## src/rtl/aes_block_loader.sv

```systemverilog
// Byte-serial to block-parallel loader for the AES128 datapath.
// Packs NBYTES bytes MSB-first into one block and holds it until the consumer takes it.
module aes_block_loader #(
    parameter int NBYTES = 16,
    parameter int CW     = $clog2(NBYTES)
) (
    input  logic                  clk,
    input  logic                  rst_n,
    input  logic                  clear,
    input  logic                  in_valid,
    input  logic [7:0]            in_data,
    output logic                  in_ready,
    output logic                  out_valid,
    output logic [8*NBYTES-1:0]   out_block,
    input  logic                  out_ready,
    output logic [CW-1:0]         byte_cnt,
    output logic                  busy
);

    typedef enum logic {
        FILL = 1'b0,
        HOLD = 1'b1
    } state_t;

    state_t              state_q, state_d;
    logic [CW-1:0]       byte_cnt_q, byte_cnt_d;
    logic [8*NBYTES-1:0] block_q, block_d;
    logic                out_valid_q, out_valid_d;
    logic                accept;

    // Gated by rst_n so nothing is offered while reset is held.
    assign in_ready  = rst_n && (state_q == FILL) && !clear;
    assign accept    = in_valid && in_ready;
    assign out_valid = out_valid_q;
    assign out_block = block_q;
    assign byte_cnt  = byte_cnt_q;
    assign busy      = (byte_cnt_q != '0) || out_valid_q;

    always_comb begin
        state_d     = state_q;
        byte_cnt_d  = byte_cnt_q;
        block_d     = block_q;
        out_valid_d = out_valid_q;
        case (state_q)
            FILL: begin
                if (clear) begin
                    byte_cnt_d = '0;
                end else if (accept) begin
                    block_d = {block_q[8*NBYTES-9:0], in_data};
                    if (byte_cnt_q == CW'(NBYTES - 1)) begin
                        byte_cnt_d  = '0;
                        state_d     = HOLD;
                        out_valid_d = 1'b1;
                    end else begin
                        byte_cnt_d = byte_cnt_q + CW'(1);
                    end
                end
            end
            HOLD: begin
                if (out_ready) begin
                    state_d     = FILL;
                    out_valid_d = 1'b0;
                end
            end
            default: begin
                state_d     = FILL;
                out_valid_d = 1'b0;
            end
        endcase
    end

    always_ff @(posedge clk or negedge rst_n) begin
        if (!rst_n) begin
            state_q     <= FILL;
            byte_cnt_q  <= '0;
            block_q     <= '0;
            out_valid_q <= 1'b0;
        end else begin
            state_q     <= state_d;
            byte_cnt_q  <= byte_cnt_d;
            block_q     <= block_d;
            out_valid_q <= out_valid_d;
        end
    end

endmodule

```

## config.mk

```make
export PLATFORM = ihp-sg13g2
export DESIGN_NAME = aes_block_loader
export DESIGN_NICKNAME = d
export VERILOG_FILES = /design/src/rtl/aes_block_loader.sv
export SDC_FILE = /design/constraint.sdc
export NUM_CORES = 1
export LEC_CHECK = 0
export BUFFER_PORTS_ARGS = -buffer_cell sg13g2_buf_4
export CORE_UTILIZATION = 43
export CTS_BUF_LIST = sg13g2_buf_2 sg13g2_buf_4 sg13g2_buf_8
export CTS_CLUSTER_DIAMETER = 200
export DETAILED_ROUTE_END_ITERATION = 10
export PLACE_DENSITY_LB_ADDON = 0.1
export SYNTH_ARGS = -nofsm -noshare
export SYNTH_HDL_FRONTEND = slang
export SYNTH_SLANG_ARGS = --single-unit
```

## constraint.sdc

```tcl
create_clock -name clk -period 0.8 [get_ports clk]
set_input_delay 0 -clock clk [delete_from_list [all_inputs] [get_ports clk]]
set_output_delay 0 -clock clk [all_outputs]
set_load 0.1 [all_outputs]
```

==> summary.md, run 1 <==
| Metric | Value |
|---|---|
| Skew final | ~7.6 ps |
| Max Fanout on Critical Path | 2 |
| Wirelength, routed | around 18 mm |
| Clk sinks | around 130 |
| Worst path arrival time | around 950 ps |
| Vias/cell | 5.61 |
| Placed cell areas | 12400 µm² |
| CTS buffer count | between 40 and 50 |
| Syn Nets | around 320 |
| Initial Util | 43.7% |
| Crit-path leading delay family | simple AND/OR/NAND/NOR gates |
| FF-to-FF path depth | 5 |
| Via count | between 3000 and 4000 |
| CTS Root Cell | buf_8 |
| Wirelength per Cell | 30.3 µm |
| Crit path capture type | primary output |
| Status | complete, but fails checks |
| CP Buf/Inv Count | 2 |
| Residual DRC count | 0 |
| PnR worst setup slack | -153 ps |
| R2R Path Start | byte_cnt[1] |
| Period utilization | 119% |
| Overall power | roughly 27000 µW |
| Layout Area Growth over Synthesis | 46.1% |
| Total of max-cap violations | 0 |
| Grt ovf | 0 |
| Worst skew pair latency | 300 ps |
| RSZ-0062 raised after global routing | yes |
| Die Area | 33900 µm² |
| Clock Pin Slew Worst Setup and Hold Paths | roughly 20 ps |
| Final Setup Violations | between 100 and 150 |
| Most used cell, CP | buf_8 |
| Final hold vios | 0 |
| Post-route ant nets | 0 |
| Syn Std Cell Area | between 9000 and 10000 µm² |
| Minimum clock period | between 900 and 1000 ps |
| Crit Path Category | reg -> out |
| Drt pass-1 iters | 4 |
| Ant diodes | 0 |
| Syn_area_per_cell | around 31 µm² |
| FILL cells | 976 |
| HP Start | clear |
| CTS tree | done |
| Sequential fraction of the synthesis area | 68.7% |
| H-tree depth | 5 |
| Post-layout nets | 590 |
| # rows | 39 |
| CP required | roughly 800 ps |
| Core ar. | about 22000 µm² |
| Synth warn | 1 |
| Design area | 14000 µm² |
| Worst setup path endpoint | busy |
| Worst-path cell chain | buf_8, nor4_2, nand2b_1, buf_8 |
| First-pass GRT wire length | around 27 mm |
| Port bufs | ~150 |
| DP HPWL | about 13 mm |
| I/O pin count | 148 |
| Placer Congestion | approximately 0.56 |
| Pins over their fanout limit | 1 |
| Static Leak | around 0.65 µW |
| R2R Setup Slk | -120 ps |
| Maximum vdd drop | about 40000 µV |
| Well tap count | 0 |
| Slew headroom | 92.0% |
| Fmax | about 1000 MHz |
| Die H | 184 µm |
| Initial antenna violation count | 0 |
| Worst slew pin tran | approximately 200 ps |
| Failing checks | max-fanout violations, negative setup slack |
| Largest net degree at the start of global routing | 17 |
| Synthesized flop and latch total | 134 |
| Reg2reg end | byte_cnt[2] |
| Critical-path top delay cell | dfrbpq_2 |
| Netlist cell types | 18 |
| Max Slew Vio Count | 0 |
| Hold Path Class | in -> reg |
| Crit path largest cell delay | between 150 and 200 ps |
| Startpoint Class | flip-flop |
| Die Span X | ~180 µm |
| Synthesized instance count | between 300 and 400 |
| GRT Total Usage | under 10% |
| Layout cell share with drive strength beyond 1 | between 40% and 50% |
| Iteration-0 DRC Markers | between 100 and 150 |
| Number of global-route vias before repair | 3831 |
| Pwr Density | around 2000 nW/µm² |
| CP Depth | 4 |
| Clk buf depth | 3 |
| Crit. Startpoint | byte_cnt[1] |
## Yosys cell counts, drive strengths merged
cell,count,share of area [%]
nand3,4,0.38
nand4,2,0.23
nand2b,3,0.29
buf,15,3.4
and2,3,0.29
nor4,2,0.23
o21ai,3,0.29
dfrbpq,134,69
nor2,4,0.30
inv,1,0.057
mux2,130,25
a21o,4,0.53
nand2,3,0.27
nor3,1,0.17
or4,1,0.15
## sequential cells by signal, summed over array words and instances (netlist names)
signal	flops
out_block	128
byte_cnt	4
out_valid	1
state_q	1
## placed cells by master (no fill, tap or decap), types with 2 or more instances in the layout
cell           synthesis  routed
buf_4                  0     149
mux2_1               130     130
dfrbpq_1             134     129
buf_8                 13      77
buf_1                  1      23
buf_2                  1      19
dlygate4sd3_1          0      10
inv_1                  1       7
dfrbpq_2               0       5
nand3_1                4       4
a21o_1                 4       4
buf_16                 0       4
nand2b_1               3       3
o21ai_1                3       3
nor2_2                 0       2
nand4_1                2       2
and2_1                 3       2
nor2_1                 4       2
nand2_1                2       2
## cells by family (layout without fill, tap and decap cells)
family          Yosys count  after routing  synth area share (%)
buf+inv                  16            289                  3.44
simple gates             23             23                  2.30
mux                     130            130                  24.7
compound gates            7              7                 0.817
flops                   134            134                  68.7
## final cells by class
class,count,area [µm²],share of cell area (%)
clock inverter,6,32.7,0.234
clock buffer,51,1170,8.41
multi-input combinational,160,2680,19.2
timing repair buffer,231,3490,25.0
inverter,1,5.44,0.0390
sequential,134,6570,47.1
## worst register-to-register path, stage delays in order, from the launching register on
cell      delay (ps)
dfrbpq_2         200
buf_2             90
buf_8             70
nand4_1          180
a21o_1           170
a21o_1           110
## power by group
part	switching, µW	internal (µW)	total (µW)
logic	6100	2510	8610
clock network	2140	4540	6680
registers	868	11200	12100
total	9110	18300	27400
## per-layer routing
layer / wire (µm) / vias to the layer above / GRT usage, %
Metal1: - / 1761 / -
Metal5: 0 / - / 0
Metal3: 8550 / 45 / 12.5
Metal4: 278 / 0 / 0.0133
Metal2: 8820 / 1467 / 16.7
## metrics by stage
step	cells	hold WS (ps)	setup TNS [ps]	worst slack (ps)	utilization (%)
2_1_floorplan	310	97.0	-7570	-159	-
3_3_place_gp	506	194	-9090	-101	56.6
3_5_place_dp	506	196	-10130	-117	56.6
4_1_cts	578	77.0	-8930	-167	63.4
5_1_grt	583	77.0	-14410	-210	63.8
6_report	583	83.8	-7700	-153	63.8
## what timing repair did
item / 4_1_cts / 5_1_grt
hold buffers: 10 / 0
setup buffers: 5 / 5
endpoints found under the setup margin: 129 / 135
gates resized for setup: 12 / 9
pin swaps: 3 / 3
endpoints found under the hold margin: 14 / 0
## worst min path at each step
| stage | end | slack, ps | cells past startpoint |
|---|---|---|---|
| after floorplan | out_block[0] | 100 | 0 |
| after global placement | out_block[2] | 190 | 2 |
| after detailed placement | out_block[3] | 200 | 2 |
| after CTS | out_block[68] | 80 | 4 |
| after global routing | out_block[59] | 80 | 4 |
| final | out_block[59] | 80 | 4 |
No activity file was read; power rests on OpenSTA's default activity.
==> run 2: changes to the inputs <==
--- a/config.mk
+++ b/config.mk
@@ -10,7 +10,7 @@
 export CTS_BUF_LIST = sg13g2_buf_2 sg13g2_buf_4 sg13g2_buf_8
 export CTS_CLUSTER_DIAMETER = 200
 export DETAILED_ROUTE_END_ITERATION = 10
-export PLACE_DENSITY_LB_ADDON = 0.1
+export PLACE_DENSITY = 0.78
 export SYNTH_ARGS = -nofsm -noshare
 export SYNTH_HDL_FRONTEND = slang
 export SYNTH_SLANG_ARGS = --single-unit
==> summary.md, run 2 (synthesis results as in run 1) <==
| Metric | Value |
|---|---|
| Number of flip-flops in the largest register | 128 (unchanged) |
| Worst skew pair latency | 300 ps (about the same) |
| Hold path depth | 4 (unchanged) |
| Wirelength per Cell | 31.8 µm (+5.2%) |
| CTS tree | done |
| Residual DRC count | 0 (unchanged) |
| WHS | 77.2 ps (-6.55 ps) |
| Largest net degree at the start of global routing | 17 (unchanged) |
| Core ar. | 21900 µm² (unchanged) |
| I/O pin count | 148 (unchanged) |
| Minimum clock period | 922 ps (-30.9 ps) |
| R2R Setup Slk | -120 ps (about the same) |
| CP required | 970 ps (+170 ps) |
| Die H | 184 µm (unchanged) |
| Metal4 routed WL | 33 µm (-88%) |
| Static Leak | 0.643 µW (-0.68%) |
| Hold Path Sink | byte_cnt[2] |
| Overall power | 27500 µW (+0.40%) |
| PnR worst setup slack | -122 ps (+30.9 ps) |
| Max Fanout on Critical Path | 8 (+6) |
| Fmax | 1080 MHz (+3.3%) |
| RSZ-0062 raised after global routing | yes |
| Final hold vios | 0 (unchanged) |
| Hold Path Class | in -> reg |
| Iteration-0 DRC Markers | 83 (-39%) |
| Total of max-cap violations | 0 (unchanged) |
| HP Start | clear |
| Port bufs | 147 (unchanged) |
| Max Slew Vio Count | 0 (unchanged) |
| Drt pass-1 iters | 4 (unchanged) |
| Worst path arrival time | 1090 ps (+140 ps) |
| Grt ovf | 0 (unchanged) |
| CTS Root Cell | buf_8 |
| Placed cell areas | 12100 µm² (-2.6%) |
| Ant diodes | 0 (unchanged) |
| Commonest non-fill, non-tap cell in the layout | buf_4 |
| Clk sinks | 134 (unchanged) |
| Well tap count | 0 (unchanged) |
| Initial antenna violation count | 0 (unchanged) |
| FF-to-FF path depth | 6 (+1) |
| DP HPWL | 13.2 mm (-0.36%) |
| Crit path capture type | flip-flop |
| Pwr Density | 1930 nW/µm² (-1.9%) |
| First-pass GRT wire length | 28.2 mm (+3.2%) |
| GRT Total Usage | 7.40% (+0.20 points) |
| Clock Pin Slew Worst Setup and Hold Paths | 30 ps (about the same) |
| Status | complete, but fails checks |
| Clk buf depth | 3 (unchanged) |
| Post-layout nets | 594 (+0.68%) |
| Skew final | 6.17 ps (-1.40 ps) |
| Reg2reg end | out_block[102] |
| Layout cell share with drive strength beyond 1 | 43.2% (-1.4 points) |
| Wirelength, routed | 18.7 mm (+5.8%) |
| Design area | 14300 µm² (+2.3%) |
| Layout Area Growth over Synthesis | 49.5% |
| Period utilization | 115% (-3.9 points) |
| Most frequent cells in the layout | buf_4, mux2_1, dfrbpq_1 |
| Crit Path Category | reg -> reg |
| Post-route ant nets | 0 (unchanged) |
| Final Setup Violations | 136 (+20%) |
| CTS buffer count | 49 (unchanged) |
| # rows | 39 (unchanged) |
| Number of global-route vias before repair | 3819 (-0.31%) |
| Vias/cell | 5.61 (-0.12%) |
| Maximum vdd drop | 25200 µV (-37%) |
| Failing checks | max-fanout violations, negative setup slack |
| R2R Path Start | state_q |
| Slew headroom | 89.0% (-3.1 points) |
| Routed length on Metal2 | 9.48 mm (+7.6%) |
| Initial Util | 43.7% (unchanged) |
| Die Area | 33900 µm² (unchanged) |
| Via count | 3286 (+0.40%) |
| Pins over their fanout limit | 1 (unchanged) |
| Startpoint Class | flip-flop |
| Metal3 wire length | 9.14 mm (+7.0%) |
| Placer Congestion | 0.579 (+3.6%) |
| H-tree depth | 5 (unchanged) |
| Die Span X | 184 µm (unchanged) |
| Worst slew pin tran | 277 ps (+77.2 ps) |
run 2: worst max-delay path by stage:
stage                     start              to  cells after the start
floorplan           byte_cnt[0]            busy                      2
global placement        state_q    out_block[4]                      4
detailed placement      state_q    out_block[6]                      4
CTS                 byte_cnt[0]            busy                      4
global route        byte_cnt[0]            busy                      4
finish                  state_q  out_block[102]                      6
run 2: what timing repair did:
item	CTS	global route
hold endpoints to repair	10	0
setup buffers	15	8
pin swaps	5	3
hold buffers	9	0
endpoints found under the setup margin	131	136
resized for setup	51	15
run 2: final cells by class:
type	instances	area [µm²]
clock inverter	6	32.7
inverter	1	5.44
sequential	134	6580
clock buffer	50	1160
fill	931	7590
multi-input combinational	160	2670
timing repair buffer	235	3820
run 2: report_power, final:
| group | switching, µW | internal [µW] |
|---|---|---|
| registers | 856 | 11200 |
| logic | 6110 | 2560 |
| clock network | 2220 | 4520 |
| total | 9190 | 18300 |
run 2: per-stage QoR:
step	setup TNS, ps	util, %	setup WS (ps)	cells
6_report	-11580	65.3	-122	586
4_1_cts	-8590	64.6	-132	580
5_1_grt	-18140	65.3	-175	586
2_1_floorplan	-7570	-	-159	310
3_3_place_gp	-11080	55.1	-139	500
3_5_place_dp	-12260	55.1	-160	500
run 2: per-layer routing:
metal	part of all wire (%)	GRT usage, %
Metal3	49	13.0
Metal5	0	0
Metal4	0.18	0
Metal2	51	17.0
run 2: critical path, cell delays in order, from the launching register on:
cell and delay, ps:
dfrbpq_2 180, nor3_2 110, buf_2 110, buf_8 80, buf_16 80, buf_16 80, mux2_1 160
==> run 3: changes to the inputs <==
--- a/config.mk
+++ b/config.mk
@@ -6,11 +6,13 @@
 export NUM_CORES = 1
 export LEC_CHECK = 0
 export BUFFER_PORTS_ARGS = -buffer_cell sg13g2_buf_4
-export CORE_UTILIZATION = 43
+export CELL_PAD_IN_SITES_DETAIL_PLACEMENT = 1
+export CELL_PAD_IN_SITES_GLOBAL_PLACEMENT = 1
+export CORE_UTILIZATION = 41
 export CTS_BUF_LIST = sg13g2_buf_2 sg13g2_buf_4 sg13g2_buf_8
 export CTS_CLUSTER_DIAMETER = 200
 export DETAILED_ROUTE_END_ITERATION = 10
-export PLACE_DENSITY = 0.78
+export PLACE_DENSITY = 0.86
 export SYNTH_ARGS = -nofsm -noshare
 export SYNTH_HDL_FRONTEND = slang
 export SYNTH_SLANG_ARGS = --single-unit
==> summary.md, run 3 (synthesis results as in run 1) <==
| Metric | Value |
|---|---|
| Status | complete, but fails checks |
| Failing checks | max-fanout violations, negative setup slack |
| Iteration-0 DRC Markers | 140 (+69%) |
| First-pass GRT wire length | 33.1 mm (+17%) |
| Placed cell areas | 12200 µm² (+1.2%) |
| PnR worst setup slack | -170 ps (-47.1 ps) |
| Number of global-route vias before repair | 4040 (+5.8%) |
| Static Leak | 0.637 µW (-0.91%) |
| FILL cells | 1175 (+26%) |
| # rows | 40 (+2.6%) |
| CP required | 980 ps (about the same) |
| Startpoint Class | flip-flop |
| CTS tree | done |
| Period utilization | 121% (+5.9 points) |
| Sw Share | 34.0% (+0.62 points) |
| Pwr Density | 1880 nW/µm² (-2.5%) |
| Grt ovf | 0 (unchanged) |
| CTS buffer count | 49 (unchanged) |
| GRT Total Usage | 8.39% (+0.99 points) |
| Residual DRC count | 0 (unchanged) |
| Max Fanout on Critical Path | 8 (unchanged) |
| Layout Utilization | 64.5% (-0.75 points) |
| Total of max-cap violations | 0 (unchanged) |
| Design area | 14800 µm² (+4.0%) |
| CTS Root Cell | buf_8 |
| Wirelength per Cell | 37.5 µm (+18%) |
| Combinational share of power | 31.9% (+0.3 points) |
| Via count | 3592 (+9.3%) |
| Crit Path Category | reg -> reg |
| Clk buf depth | 3 (unchanged) |
| Initial Util | 41.5% (-2.2 points) |
| Vias/cell | 5.97 (+6.4%) |
| DP HPWL | 14.9 mm (+12%) |
| R2R Setup Slk | -170 ps (-50 ps) |
| Drt pass-1 iters | 4 (unchanged) |
| Largest net degree at the start of global routing | 17 (unchanged) |
| Die H | 188 µm (+2.0%) |
| Well tap count | 0 (unchanged) |
| Minimum clock period | 970 ps (+47.1 ps) |
| Initial antenna violation count | 0 (unchanged) |
| Crit path capture type | flip-flop |
| Skew final | 6.73 ps (+0.558 ps) |
| Ant diodes | 0 (unchanged) |
| Setup TNS Final | -17030 ps (-5460 ps) |
| Most frequent cells in the layout | buf_4, mux2_1, dfrbpq_1 |
| Port bufs | 147 (unchanged) |
| Core ar. | 23000 µm² (+5.2%) |
| Post-layout nets | 610 (+2.7%) |
| Worst slew pin tran | 234 ps (-42.8 ps) |
| Number of flip-flops in the largest register | 128 (unchanged) |
| Post-route ant nets | 0 (unchanged) |
| Die Span X | 188 µm (+2.0%) |
| Hold Path Class | in -> async |
| FF-to-FF path depth | 6 (unchanged) |
| Clk sinks | 134 (unchanged) |
| Worst skew pair latency | 300 ps (about the same) |
| R2R Path Start | state_q |
| Switching pwr | 9480 µW (+3.2%) |
| H-tree depth | 5 (unchanged) |
| Commonest non-fill, non-tap cell in the layout | buf_4 |
| Clock Pin Slew Worst Setup and Hold Paths | 30 ps (about the same) |
| Worst path arrival time | 1140 ps (+50 ps) |
| Max Slew Vio Count | 0 (unchanged) |
| Die Area | 35200 µm² (+3.9%) |
| Clock power frac | 24.5% (about the same) |
| Wirelength, routed | 22.6 mm (+21%) |
| Layout Area Growth over Synthesis | 55.4% |
| RSZ-0062 raised after global routing | yes |
| Fmax | 1030 MHz (-4.9%) |
| Pins over their fanout limit | 1 (unchanged) |
| Placer Congestion | 0.578 (-0.22%) |
| Layout cell share with drive strength beyond 1 | 46.0% (+2.8 points) |
| Slew headroom | 90.7% (+1.7 points) |
| Internal power | 18400 µW (+0.42%) |
| Overall power | 27900 µW (+1.4%) |
| I/O pin count | 148 (unchanged) |
| Final hold vios | 0 (unchanged) |
| Final Setup Violations | 133 (-2.2%) |
| Maximum vdd drop | 20600 µV (-18%) |
| Sequential Power Share | 43.6% (-0.3 points) |
| Reg2reg end | out_block[59] |
-- run 3: changes by cell type in the layout (fill, tap and decap cells not counted), sizes merged --
cell	before	now
buf	276	292
-- run 3: metal layers --
metal	track usage [%]	wire length, µm	vias up
Metal4	0	182	0
Metal3	13.4	10100	33
Metal5	0	0	-
Metal2	21.0	12300	1745
Metal1	-	-	1814
-- run 3: power by group through the flow --
| stage | clock, µW | combinational [µW] | sequential (µW) |
|---|---|---|---|
| 6_report | 6840 | 8880 | 12100 |
| 5_1_grt | 7240 | 9120 | 12300 |
| 4_1_cts | 6850 | 8800 | 12200 |
| 3_5_place_dp | 0 | 8640 | 12200 |
| 3_3_place_gp | 0 | 8550 | 12100 |
| 2_1_floorplan | 0 | 1070 | 17100 |
-- run 3: final cells by class --
cell class / instances / area (µm²) / share of cell area (%)
clock inverters: 6 / 32.7 / 0.220
flip-flops and latches: 134 / 6580 / 44.3
inverters: 1 / 5.44 / 0.0367
clock buffers: 50 / 1160 / 7.85
multi-input cells: 160 / 2690 / 18.1
repair buffers: 251 / 4380 / 29.5
-- run 3: timing repair --
action	in CTS	in global routing
setup endpoints to repair	129	172
hold buffers	9	0
pin swaps	8	3
setup buffers	10	16
hold endpoints to repair	10	0
gates resized for setup	54	59
-- run 3: worst max path at each step --
stage                start             to  slack (ps)  cells after the start
2_1_floorplan  byte_cnt[0]           busy        -160                      2
3_3_place_gp       state_q  out_block[20]        -170                      4
3_5_place_dp       state_q  out_block[11]        -410                      6
4_1_cts            state_q  out_block[46]        -140                      6
5_1_grt            state_q  out_block[59]        -230                      6
6_report           state_q  out_block[59]        -170                      6
-- run 3: through the flow --
stage | hold slack [ps] | worst slack (ps) | cells
detailed placement | 196 | -413 | 513
finish | 61.0 | -170 | 602
CTS | 61.3 | -142 | 588
global placement | 194 | -169 | 510
global route | 59.4 | -233 | 602
floorplan | 97.0 | -159 | 310
-- run 3: worst max-delay path, cell delays in order, from the launching register on --
cell and delay, ps:
dfrbpq_2 200, nor3_2 110, buf_8 140, buf_16 80, buf_16 80, buf_16 70, mux2_1 160
